<file path="config.mk">
export PLATFORM = ihp-sg13g2
export DESIGN_NAME = sound_frame_sequencer_flat
export DESIGN_NICKNAME = d
export VERILOG_FILES = /design/src/rtl/sound_frame_sequencer_pkg.sv /design/src/rtl/sound_frame_sequencer_if.sv /design/src/rtl/sound_length_counter.sv /design/src/rtl/sound_frame_sequencer.sv /design/src/flat_wrapper.sv
export SDC_FILE = /design/constraint.sdc
export NUM_CORES = 1
export LEC_CHECK = 0
export BUFFER_PORTS_ARGS = -buffer_cell sg13g2_buf_4
export CORE_MARGIN = 20
export CORE_UTILIZATION = 50
export CTS_BUF_LIST = sg13g2_buf_2 sg13g2_buf_4 sg13g2_buf_8
export CTS_CLUSTER_SIZE = 4
export DETAILED_ROUTE_END_ITERATION = 8
export PLACE_DENSITY = 0.78
export SLEW_MARGIN = 20
export SYNTH_ARGS = -nofsm -noshare
export SYNTH_HDL_FRONTEND = slang
export SYNTH_SLANG_ARGS = --single-unit
</file>
<file path="constraint.sdc">
create_clock -name clock -period 1.35 [get_ports clock]
set_clock_uncertainty 0.2 [all_clocks]
set_input_delay 0.135 -clock clock [delete_from_list [all_inputs] [get_ports clock]]
set_output_delay 0.135 -clock clock [all_outputs]
set_load 0.01 [all_outputs]
</file>
<file path="src/rtl/sound_frame_sequencer_pkg.sv">
// +--------------------------------------------------------------------------+
// | sound_pkg : shared constants and types for the sound frame sequencer      |
// | Revision  : 1.0                                                           |
// +--------------------------------------------------------------------------+
`default_nettype none

package sound_pkg;

  localparam logic [2:0] SEQ_STEP_0 = 3'd0;
  localparam logic [2:0] SEQ_STEP_1 = 3'd1;
  localparam logic [2:0] SEQ_STEP_2 = 3'd2;
  localparam logic [2:0] SEQ_STEP_3 = 3'd3;
  localparam logic [2:0] SEQ_STEP_4 = 3'd4;
  localparam logic [2:0] SEQ_STEP_5 = 3'd5;
  localparam logic [2:0] SEQ_STEP_6 = 3'd6;
  localparam logic [2:0] SEQ_STEP_7 = 3'd7;

  localparam int LEN_MAX_TONE = 64;
  localparam int LEN_MAX_WAVE = 256;

  localparam int CH1 = 0;
  localparam int CH2 = 1;
  localparam int CH3 = 2;
  localparam int CH4 = 3;

  localparam logic [15:0] NR10 = 16'hFF10;
  localparam logic [15:0] NR11 = 16'hFF11;
  localparam logic [15:0] NR12 = 16'hFF12;
  localparam logic [15:0] NR13 = 16'hFF13;
  localparam logic [15:0] NR14 = 16'hFF14;
  localparam logic [15:0] NR21 = 16'hFF16;
  localparam logic [15:0] NR22 = 16'hFF17;
  localparam logic [15:0] NR23 = 16'hFF18;
  localparam logic [15:0] NR24 = 16'hFF19;
  localparam logic [15:0] NR30 = 16'hFF1A;
  localparam logic [15:0] NR31 = 16'hFF1B;
  localparam logic [15:0] NR32 = 16'hFF1C;
  localparam logic [15:0] NR33 = 16'hFF1D;
  localparam logic [15:0] NR34 = 16'hFF1E;
  localparam logic [15:0] NR41 = 16'hFF20;
  localparam logic [15:0] NR42 = 16'hFF21;
  localparam logic [15:0] NR43 = 16'hFF22;
  localparam logic [15:0] NR44 = 16'hFF23;
  localparam logic [15:0] NR50 = 16'hFF24;
  localparam logic [15:0] NR51 = 16'hFF25;
  localparam logic [15:0] NR52 = 16'hFF26;

  typedef struct packed {
    logic length;
    logic sweep;
    logic envelope;
  } strobe_t;

  // Strobes issued when the given step executes.
  function automatic strobe_t step_strobes(input logic [2:0] s);
    strobe_t r;
    r = '0;
    case (s)
      SEQ_STEP_0, SEQ_STEP_4: r.length = 1'b1;
      SEQ_STEP_2, SEQ_STEP_6: begin
        r.length = 1'b1;
        r.sweep  = 1'b1;
      end
      SEQ_STEP_7: r.envelope = 1'b1;
      default: r = '0;
    endcase
    return r;
  endfunction

endpackage

`default_nettype wire

</file>
<file path="src/rtl/sound_frame_sequencer_if.sv">
// +--------------------------------------------------------------------------+
// | sound_frame_sequencer_if : register-file <-> sequencer signal bundle      |
// | Revision : 1.0                                                            |
// +--------------------------------------------------------------------------+
`default_nettype none

interface sound_frame_sequencer_if;
  logic       master_enable;
  logic [3:0] trigger;
  logic [3:0] length_en;
  logic [3:0] length_wr;
  logic [7:0] length_data;
  logic       length_tick;
  logic       sweep_tick;
  logic       envelope_tick;
  logic [2:0] step;
  logic [3:0] ch_on;

  modport master (
    output master_enable, trigger, length_en, length_wr, length_data,
    input  length_tick, sweep_tick, envelope_tick, step, ch_on
  );

  modport slave (
    input  master_enable, trigger, length_en, length_wr, length_data,
    output length_tick, sweep_tick, envelope_tick, step, ch_on
  );
endinterface

`default_nettype wire

</file>
<file path="src/rtl/sound_length_counter.sv">
// +--------------------------------------------------------------------------+
// | sound_length_counter : per-channel length counter and channel-on flag     |
// | Revision : 1.0                                                            |
// +--------------------------------------------------------------------------+
`default_nettype none

module sound_length_counter
  import sound_pkg::*;
#(
  parameter int MAX = LEN_MAX_TONE
) (
  input  wire logic       clock,
  input  wire logic       reset,
  input  wire logic       master_enable,
  input  wire logic       wr,
  input  wire logic [7:0] data,
  input  wire logic       trigger,
  input  wire logic       tick,
  input  wire logic       en,
  output logic            on
);

  localparam logic [8:0] MAX_V     = 9'(MAX);
  localparam logic [8:0] DATA_MASK = 9'(MAX - 1);

  logic [8:0] count;
  logic [8:0] written;

  // A write in the same cycle as a trigger is applied first so the trigger sees it.
  always_comb begin
    written = count;
    if (wr) begin
      written = MAX_V - ({1'b0, data} & DATA_MASK);
    end
  end

  always_ff @(posedge clock) begin
    if (reset || !master_enable) begin
      count <= '0;
      on    <= 1'b0;
    end else if (trigger) begin
      on    <= 1'b1;
      count <= (written == 9'd0) ? MAX_V : written;
    end else if (wr) begin
      count <= written;
    end else if (tick && en && (count != 9'd0)) begin
      count <= count - 9'd1;
      if (count == 9'd1) begin
        on <= 1'b0;
      end
    end
  end

endmodule

`default_nettype wire

</file>
<file path="src/rtl/sound_frame_sequencer.sv">
// +--------------------------------------------------------------------------+
// | sound_frame_sequencer : 512 Hz frame sequencer, strobes, length counters  |
// | Build option: SOUND_SEQ_FASTSIM_EN forces the step divider to 16.         |
// | Revision : 1.0                                                            |
// +--------------------------------------------------------------------------+
`default_nettype none

module sound_frame_sequencer
  import sound_pkg::*;
#(
  parameter int CLK_DIV = 8192
) (
  input  wire logic             clock,
  input  wire logic             reset,
  sound_frame_sequencer_if.slave bus
);

`ifdef SOUND_SEQ_FASTSIM_EN
  localparam int DIV = 16;
`else
  localparam int DIV = CLK_DIV;
`endif
  localparam int              DIV_W = (DIV > 1) ? $clog2(DIV) : 1;
  localparam logic [DIV_W-1:0] LAST = DIV_W'(DIV - 1);

  logic [DIV_W-1:0] div_cnt;
  logic [2:0]       step_r;
  strobe_t          strobes;
  logic [3:0]       ch_on;

  // Each step executes on the divider wrap; strobes last exactly one cycle.
  always_ff @(posedge clock) begin
    if (reset || !bus.master_enable) begin
      div_cnt <= '0;
      step_r  <= SEQ_STEP_0;
      strobes <= '0;
    end else if (div_cnt == LAST) begin
      div_cnt <= '0;
      step_r  <= step_r + 3'd1;
      strobes <= step_strobes(step_r);
    end else begin
      div_cnt <= div_cnt + DIV_W'(1);
      strobes <= '0;
    end
  end

  for (genvar i = 0; i < 4; i++) begin : g_len
    sound_length_counter #(
      .MAX((i == CH3) ? LEN_MAX_WAVE : LEN_MAX_TONE)
    ) u_len (
      .clock         (clock),
      .reset         (reset),
      .master_enable (bus.master_enable),
      .wr            (bus.length_wr[i]),
      .data          (bus.length_data),
      .trigger       (bus.trigger[i]),
      .tick          (strobes.length),
      .en            (bus.length_en[i]),
      .on            (ch_on[i])
    );
  end

  assign bus.length_tick   = strobes.length;
  assign bus.sweep_tick    = strobes.sweep;
  assign bus.envelope_tick = strobes.envelope;
  assign bus.step          = step_r;
  assign bus.ch_on         = ch_on;

endmodule

`default_nettype wire

</file>
<file path="src/flat_wrapper.sv">
// flat-port wrapper written by rule: the top's interface ports become plain ports
module sound_frame_sequencer_flat import sound_pkg::*;
#(
  parameter int CLK_DIV = 8192
)
  (clock, reset, bus_master_enable, bus_trigger, bus_length_en, bus_length_wr, bus_length_data, bus_length_tick, bus_sweep_tick, bus_envelope_tick, bus_step, bus_ch_on);
  sound_frame_sequencer_if bus_i ();
  input  wire logic clock;
  input  wire logic reset;
  input wire logic [$bits(bus_i.master_enable)-1:0] bus_master_enable;
  input wire logic [$bits(bus_i.trigger)-1:0] bus_trigger;
  input wire logic [$bits(bus_i.length_en)-1:0] bus_length_en;
  input wire logic [$bits(bus_i.length_wr)-1:0] bus_length_wr;
  input wire logic [$bits(bus_i.length_data)-1:0] bus_length_data;
  output wire logic [$bits(bus_i.length_tick)-1:0] bus_length_tick;
  output wire logic [$bits(bus_i.sweep_tick)-1:0] bus_sweep_tick;
  output wire logic [$bits(bus_i.envelope_tick)-1:0] bus_envelope_tick;
  output wire logic [$bits(bus_i.step)-1:0] bus_step;
  output wire logic [$bits(bus_i.ch_on)-1:0] bus_ch_on;
  assign bus_i.master_enable = bus_master_enable;
  assign bus_i.trigger = bus_trigger;
  assign bus_i.length_en = bus_length_en;
  assign bus_i.length_wr = bus_length_wr;
  assign bus_i.length_data = bus_length_data;
  assign bus_length_tick = bus_i.length_tick;
  assign bus_sweep_tick = bus_i.sweep_tick;
  assign bus_envelope_tick = bus_i.envelope_tick;
  assign bus_step = bus_i.step;
  assign bus_ch_on = bus_i.ch_on;
  sound_frame_sequencer #(.CLK_DIV(CLK_DIV)) u_core (.clock(clock), .reset(reset), .bus(bus_i));
endmodule
</file>
# == After elaboration in Yosys (flattened, before gate mapping) ==
# Index checks and enable logic that the tools add are counted.
# classes
addsub,8
n_eq_ne,13
mux,39
bitwise,1
reduce_logical,39
# ops
cell,n
2-to-1 mux 9 bit,20
"equality test 9 x 1 -> 1 bit, second input constant",4
logical NOT 9 bit,4
nonzero test 9 bit,4
"subtractor 9 x 1 -> 9 bit, second input constant",4
2-to-1 mux 1 bit,19
nonzero test 2 bit,8
"adder 13 x 1 -> 13 bit, second input constant",1
"equality test 13 bit, second input constant",1
AND reduction 3 bit,4
nonzero test 3 bit,4
"equality test 3 bit, second input constant",3
"subtractor 9 x 8 -> 9 bit, first input constant",1
logical AND 1 bit,8
"inequality test 2 bit, second input constant",4
"subtractor 7 x 6 -> 8 bit, first input constant",1
OR reduction 2 bit,3
OR reduction 4 bit,1
"adder 3 x 1 -> 3 bit, second input constant",1
"equality test 3 x 2 -> 1 bit, second input constant",1
logical NOT 3 bit,1
logical NOT 1 bit,1
logical OR 1 bit,1
inverter 1 bit,1
# word_totals
ff_bits,59
input_bits,23
output_inout_bits,10
wordCells,113

# == Logic depth before layout (Yosys ltp) ==
# Gate-level depths: netlist of run 1.
# depth
ltp_word,5
depth_mapped,7
mapped_depth_nobuf,5

# == By module ==
# A second synthesis of run 1 with hierarchy kept.
# unflattened
cells_unflattened,488
hier_area_um2,7288.3
# by_module_without_submodules
mod,instances,cells_per_inst,area_per_inst_um2,seq_area_each_um2
sound_length_counter (u_core.g_len[0].u_len ...),3,96,1378.9,489.9
sound_frame_sequencer,1,94,1714.6,930.8
sound_length_counter (u_core.g_len[2].u_len),1,106,1437.0,489.9

# == Worst setup path after synthesis of run 1 ==
# No wires, ideal clock.
# synth_path
path_kind,reg2reg
start,register u_core.g_len[0].u_len.count[2]
end,register u_core.g_len[0].u_len.count[8]
setup_ns,0.117
t_arrival_ns,1.001
required_time_ns,1.033
path_slack_ns,0.032
stages_incl_launch_ff,7
path_buffers,1
synth_period_minus_slack_ns,1.318
cell_sequence,dfrbpq_1 buf_8 or4_1 nor3_1 and4_2 xor2_1 and2_1
# synth_between
elab_chain_len,4
elab_cells_between_ends,10
cone_classes,add/sub: 1; mux: 5; reduce/logical: 4
# synth_lines
item,line,text
"start, declared",sound_length_counter.sv:26,logic [8:0] count;
"start signal, assigned",sound_length_counter.sv:43,count <= (written == 9'd0) ? MAX_V : written;
"start signal, assigned",sound_length_counter.sv:45,count <= written;
"start signal, assigned",sound_length_counter.sv:47,count <= count - 9'd1;
subtractor 9 x 1 -> 9 bit / 2-to-1 mux 9 bit (equally long branches),"sound_length_counter.sv:47, sound_length_counter.sv:32",
2-to-1 mux 9 bit / logical NOT 9 bit (equally long branches),"sound_length_counter.sv:46, sound_length_counter.sv:43",
2-to-1 mux 9 bit (on tied branches),"sound_length_counter.sv:44, sound_length_counter.sv:43",
2-to-1 mux 9 bit,sound_length_counter.sv:41,end else if (trigger) begin
# Parallel ways exist; a longest one is shown, timed or not. The select of a mux whose other input is x is not followed.
# A chain may end at the register's enable or synchronous reset.

# == Worst setup path in the final report of run 1 ==
# layout_path
start,register u_core.g_len[2].u_len.count[8]
end,register u_core.g_len[2].u_len.count[7]
# layout_between
elab_chain_len,4
elab_cells_between_ends,7
cone_classes,mux: 3; reduce/logical: 4
# layout_lines
item,line,text
"start, declared",sound_length_counter.sv:26,
"start signal, assigned",sound_length_counter.sv:43,
"start signal, assigned",sound_length_counter.sv:45,
"start signal, assigned",sound_length_counter.sv:47,
2-to-1 mux 9 bit,sound_length_counter.sv:32,if (wr) begin
logical NOT 9 bit,sound_length_counter.sv:43,
2-to-1 mux 9 bit,sound_length_counter.sv:43,
2-to-1 mux 9 bit,sound_length_counter.sv:41,
# Parallel ways exist; a longest one is shown, timed or not.

==> results of run 1 <==
[power by group]
| group | internal [mW] | total, mW | switching, mW |
|---|---|---|---|
| registers | 2.43 | 2.46 | 0.0313 |
| logic | 0.237 | 0.513 | 0.276 |
| clock network | 0.903 | 1.41 | 0.511 |
[registers in the layout (all words and copies together) (netlist names)]
register / flops
u_core.div_cnt: 13
u_core.g_len.u_len.count: 36
u_core.bus.envelope_tick: 1
u_core.g_len.u_len.on: 4
u_core.bus.step: 3
u_core.bus.length_tick: 1
u_core.bus.sweep_tick: 1
[metal layers]
layer	wire, um	vias up	part of all wire, %	GRT usage [%]
Metal1	-	1900	-	-
Metal2	7310	1631	54	20.1
Metal3	5650	127	41	11.3
Metal4	681	0	5.0	0.0943
Metal5	0	-	0	0
[cell type report]
cell class | count | area share [%]
timing repair buffer | 114 | 15.0
tie | 59 | 4.91
clock inverter | 5 | 0.312
sequential | 59 | 33.3
clock buffer | 17 | 4.49
inverter | 19 | 1.19
multi-input combinational | 341 | 40.8
[cell families after synthesis]
kind of cell / synth area share (%)
buffers and inverters: 7.20
flip-flops: 42.3
XOR/XNOR: 5.74
AO/OA/AOI/OAI: 14.1
AND/OR/NAND/NOR: 29.2
multiplexers: 1.33
other: 0.106
[synth_stat cells]
cell type,number,share of area (%)
xor2_1,11,2.3
nor3_1,22,2.9
or3_1,5,0.93
nand3b_1,6,1.1
or2_2,1,0.16
buf_8,5,1.7
a21o_1,5,0.93
nor2b_1,8,1.1
nand2b_1,11,1.5
nor3_2,2,0.48
and4_2,1,0.24
mux2_1,5,1.3
nor2_1,55,5.8
nor4_1,11,1.8
inv_1,19,1.5
tiehi,1,0.11
buf_1,25,2.7
nand4_1,12,1.9
buf_4,3,0.64
nor4_2,5,1.6
or2_1,7,0.93
o21ai_1,36,4.8
a21oi_1,43,5.7
xnor2_1,16,3.4
dfrbpq_1,59,42
buf_2,5,0.66
or4_1,7,1.5
nand2_1,27,2.9
and3_1,5,0.93
a22oi_1,6,0.95
nand3_1,15,2.0
or3_2,1,0.21
and2_1,10,1.3
a221oi_1,8,1.7
[worst max-delay path: stages (launching register included)]
cell,delay [ns]
dfrbpq_2,0.19
or4_1,0.22
or4_1,0.24
a21oi_2,0.12
buf_2,0.11
a21oi_1,0.05
nor3_2,0.10
[timing repair]
| action | 4_1_cts | 5_1_grt |
|---|---|---|
| hold endpoints to repair | 33 | 0 |
| setup buffers | 2 | 6 |
| hold buffers | 22 | 0 |
| resized for setup | 1 | 30 |
| pin swaps | 1 | 23 |
| setup endpoints to repair | 2 | 43 |
[worst max-delay path by stage]
stage | from | endpoint | slack, ns
after CTS | u_core.g_len[2].u_len.count[8] | u_core.g_len[2].u_len.count[3] | 0.01
after global placement | u_core.g_len[1].u_len.count[1] | u_core.g_len[1].u_len.count[8] | 0.02
after global routing | u_core.g_len[3].u_len.count[2] | u_core.g_len[3].u_len.count[6] | -0.05
final | u_core.g_len[2].u_len.count[8] | u_core.g_len[2].u_len.count[7] | -0.01
after detailed placement | bus_length_data[0] | u_core.g_len[0].u_len.count[5] | -0.01
after floorplan | u_core.g_len[0].u_len.count[2] | u_core.g_len[0].u_len.count[8] | 0.03
[through the flow]
stage          cell area [um^2]  TNS [ns]  worst slack, ns
3_5_place_dp               7720   -0.0260          -0.0108
3_3_place_gp               7720         0           0.0208
2_1_floorplan              7250         0           0.0324
6_report                   8720   -0.0111          -0.0111
4_1_cts                    8530         0           0.0132
5_1_grt                    8720    -0.437          -0.0459
==> results.json, run 1 <==
{
  "r2r_cells": 6,
  "globalplace.congestion": 0.480,
  "maxCapViolations": 0,
  "critPathKind": "flip-flop to flip-flop",
  "end_kind": "flip-flop",
  "antenna_found_initial": 0,
  "fillers": 661,
  "min_path_cells": 5,
  "fin_util_pct": 66.0,
  "grt_pass1_wl_mm": 21.3,
  "irDropWorstVdd_v": 0.00795,
  "htreeDepth": 4,
  "core_area_um2": 13200,
  "firstDrtPassIters": 4,
  "dpl.cell_count": 562,
  "hold_viol": 0,
  "violations": "max-fanout violations, negative setup slack",
  "ys_warn_count": 1,
  "cts.sinks": 59,
  "hold_path.startpoint": "reset",
  "vias_per_cell": 5.96,
  "num_vias": 3658,
  "finalNetCount": 634,
  "dp_hpwl_mm": 9.88,
  "seq_area_frac_synth_pct": 42.3,
  "slew_violations": 0,
  "io_buffer_count": 32,
  "final_cells": 614,
  "cts_root_buf": "buf_4",
  "n_antenna_cell": 0,
  "total_leakage_power_nw": 335,
  "grt_max_degree": 17,
  "grt_setup_unrepaired": "true",
  "track_usage_pct": 7.60,
  "layout-drive-gt1-share_pct": 15.5,
  "cts_tree": "built",
  "fmax_mhz": 735,
  "worst_pin_slew_ns": 0.296,
  "seq_area_um2": 2900,
  "finalPower_mw": 4.39,
  "setup_viol": 1,
  "status": "complete, but fails checks",
  "worstSkewPairLatency_ns": 0.34,
  "r2r_setup_slack_ns": -0.01,
  "layout_commonest_cell": "tiehi",
  "final_cell_mix": "tiehi (59), nor2_1 (55), dfrbpq_1 (51)",
  "die_area_um2": 24600,
  "clockBufferDepth": 2,
  "drv_fanout": 1,
  "synthToLayoutAreaGrowth_pct": 27.7,
  "syn_inst": 458,
  "holdWs_ns": 0.000262,
  "finalCritPeriodShare_pct": 101,
  "grt_pass1_vias": 3503,
  "holdPathEnd": "u_core.g_len[0].u_len.count[2]",
  "cts_buffers": 17,
  "wl_per_cell_um": 22.2,
  "min_path_type": "input port to flip-flop",
  "powerDensity_nw_per_um2": 503,
  "drc": 0,
  "synth.distinct_cells": 34,
  "cts.clk_slew.worst_paths_ns": 0.03,
  "reg2reg_from": "u_core.g_len[2].u_len.count[8]",
  "critical_path_arrival_ns": 1.36,
  "pin_count": 33,
  "num_rows": 30,
  "crit_required_ns": 1.35,
  "ant_nets": 0,
  "drtIter0Drc": 292,
  "timing.rr.end": "u_core.g_len[2].u_len.count[7]",
  "multi_input_area_um2": 3560,
  "overflow": 0,
  "dieWidth_um": 157,
  "tap_cells": 0,
  "totalWireLength_mm": 13.6,
  "syn_area_per_cell_um2": 14.9,
  "fin_ws_ns": -0.0111,
  "ys_ff_latch": 59,
  "max_slew_margin_pct": 88.2,
  "die_height_um": 157,
  "start_util_pct": 51.6,
  "cp_max_fo": 3,
  "fin_crit_ns": 1.36,
  "syn_area_um2": 6830,
  "start_kind": "flip-flop"
}
Power figures use the tool's default switching activity.
==> run 2: changes to the inputs <==
REMOVE_ABC_BUFFERS = 1   (was unset)
==> results.json, run 2 (synthesized netlist as in run 1, its figures left out) <==
{
  "status": "complete, but fails checks",
  "violations": "negative hold slack, max-fanout violations, negative setup slack",
  "totalWireLength_mm": 13.6,
  "regMostFlops": "u_core.g_len.u_len.count",
  "powerDensity_nw_per_um2": 497,
  "worst_pin_slew_ns": 0.263,
  "overflow": 0,
  "cp_max_fo": 5,
  "dp_hpwl_mm": 9.81,
  "layout_commonest_cell": "tiehi",
  "largest_reg_flops": 36,
  "drc": 0,
  "cts_buffers": 17,
  "holdWs_ns": -0.0626,
  "ant_nets": 0,
  "grt_max_degree": 17,
  "clockBufferDepth": 2,
  "fmax_mhz": 732,
  "num_vias": 3754,
  "drv_fanout": 1,
  "globalplace.congestion": 0.486,
  "cts.sinks": 59,
  "synthToLayoutAreaGrowth_pct": 29.5,
  "finalCritPeriodShare_pct": 101,
  "io_buffer_count": 32,
  "fillers": 677,
  "die_height_um": 157,
  "finalNetCount": 647,
  "finalPower_mw": 4.40,
  "worstSkewPairLatency_ns": 0.33,
  "die_area_um2": 24600,
  "vias_per_cell": 5.99,
  "fin_util_pct": 66.9,
  "critPathKind": "flip-flop to flip-flop",
  "end_kind": "flip-flop",
  "maxCapViolations": 0,
  "cts.clk_slew.worst_paths_ns": 0.03,
  "cts_tree": "built",
  "firstDrtPassIters": 4,
  "grt_pass1_wl_mm": 21.2,
  "drtIter0Drc": 265,
  "core_area_um2": 13200,
  "irDropWorstVdd_v": 0.0101,
  "dpl.cell_count": 568,
  "final_cell_mix": "tiehi (59), buf_1 (58), nor2_1 (54)",
  "htreeDepth": 4,
  "slew_violations": 0,
  "track_usage_pct": 7.53,
  "tap_cells": 0,
  "setup_viol": 1,
  "min_path_type": "input port to flip-flop",
  "max_slew_margin_pct": 89.5,
  "crit_required_ns": 1.37,
  "wl_per_cell_um": 21.6,
  "fin_crit_ns": 1.37,
  "grt_pass1_vias": 3513,
  "layout-drive-gt1-share_pct": 16.1,
  "antenna_found_initial": 0,
  "pin_count": 33,
  "largestRegisters": "u_core.g_len.u_len.count: 36 flops, u_core.div_cnt: 13 flops, u_core.g_len.u_len.on: 4 flops",
  "dieWidth_um": 157,
  "fin_ws_ns": -0.0155,
  "start_util_pct": 51.6,
  "total_leakage_power_nw": 326,
  "start_kind": "flip-flop",
  "n_antenna_cell": 0,
  "cts_root_buf": "buf_4",
  "grt_setup_unrepaired": "true",
  "fin_tns_setup_ns": -0.0155,
  "hold_viol": 1,
  "critical_path_arrival_ns": 1.38,
  "final_cells": 627,
  "num_rows": 30
}
-- run 2: changes by cell type in the layout (fill, tap and decap cells not counted), moves of 2 or more --
cell / delta
nor4_2: -2
buf_8: +2
nand2_2: +2
buf_1: +9
nor3_2: -2
nand2_1: -2
buf_2: +2
nor4_1: +2
nor3_1: +2
-- run 2: critical path, cell delays in order, from the launching register on --
cell	delay (ns)
dfrbpq_2	0.19
or4_1	0.22
buf_1	0.10
nor3_2	0.19
buf_1	0.13
a221oi_1	0.09
a21o_1	0.14
-- run 2: cell type report --
type                            instances  area, um^2  area share (%)
Clock buffer                           17         392            4.43
Tie cell                               59         428            4.84
Clock inverter                          5        27.2           0.308
Inverter                               19         105            1.19
Timing Repair Buffer                  127        1440            16.2
Multi-Input combinational cell        341        3550            40.1
Sequential cell                        59        2910            32.9
-- run 2: routing by layer --
| metal | track usage, % | routed length [um] |
|---|---|---|
| Metal5 | 0 | 19 |
| Metal4 | 0.528 | 885 |
| Metal3 | 10.3 | 5050 |
| Metal2 | 20.6 | 7590 |
-- run 2: path summary, 6_finish.rpt --
path / start / to / slack (ns) / cells after the start
worst min-delay path: bus_length_data[6] / u_core.g_len[2].u_len.count[8] / -0.06 / 5
worst max-delay path: u_core.g_len[1].u_len.count[4] / u_core.g_len[1].u_len.count[5] / -0.02 / 6
worst max register to register: u_core.g_len[1].u_len.count[4] / u_core.g_len[1].u_len.count[5] / -0.02 / 6
worst min register to register: u_core.g_len[3].u_len.count[8] / u_core.g_len[3].u_len.count[8] / 0.10 / 2
-- run 2: where the power goes --
group,switching [mW],internal (mW),total (mW)
combinational,0.280,0.250,0.530
clock,0.502,0.901,1.40
sequential,0.0295,2.43,2.46
-- run 2: repair_timing --
action                     4_1_cts  5_1_grt
gates cloned                     0        0
pin swaps                        0       38
resized for setup                3       32
hold buffers                    24        0
setup endpoints to repair        5       37
hold endpoints to repair        32        0
setup buffers                    0       16
-- run 2: through the flow --
stage	cell area, um^2	setup slack, ns
finish	8840	-0.0155
global route	8840	-0.0639
CTS	8620	0.00349
detailed placement	7790	-0.00897
global placement	7790	0.0583
floorplan	6860	-0.0585
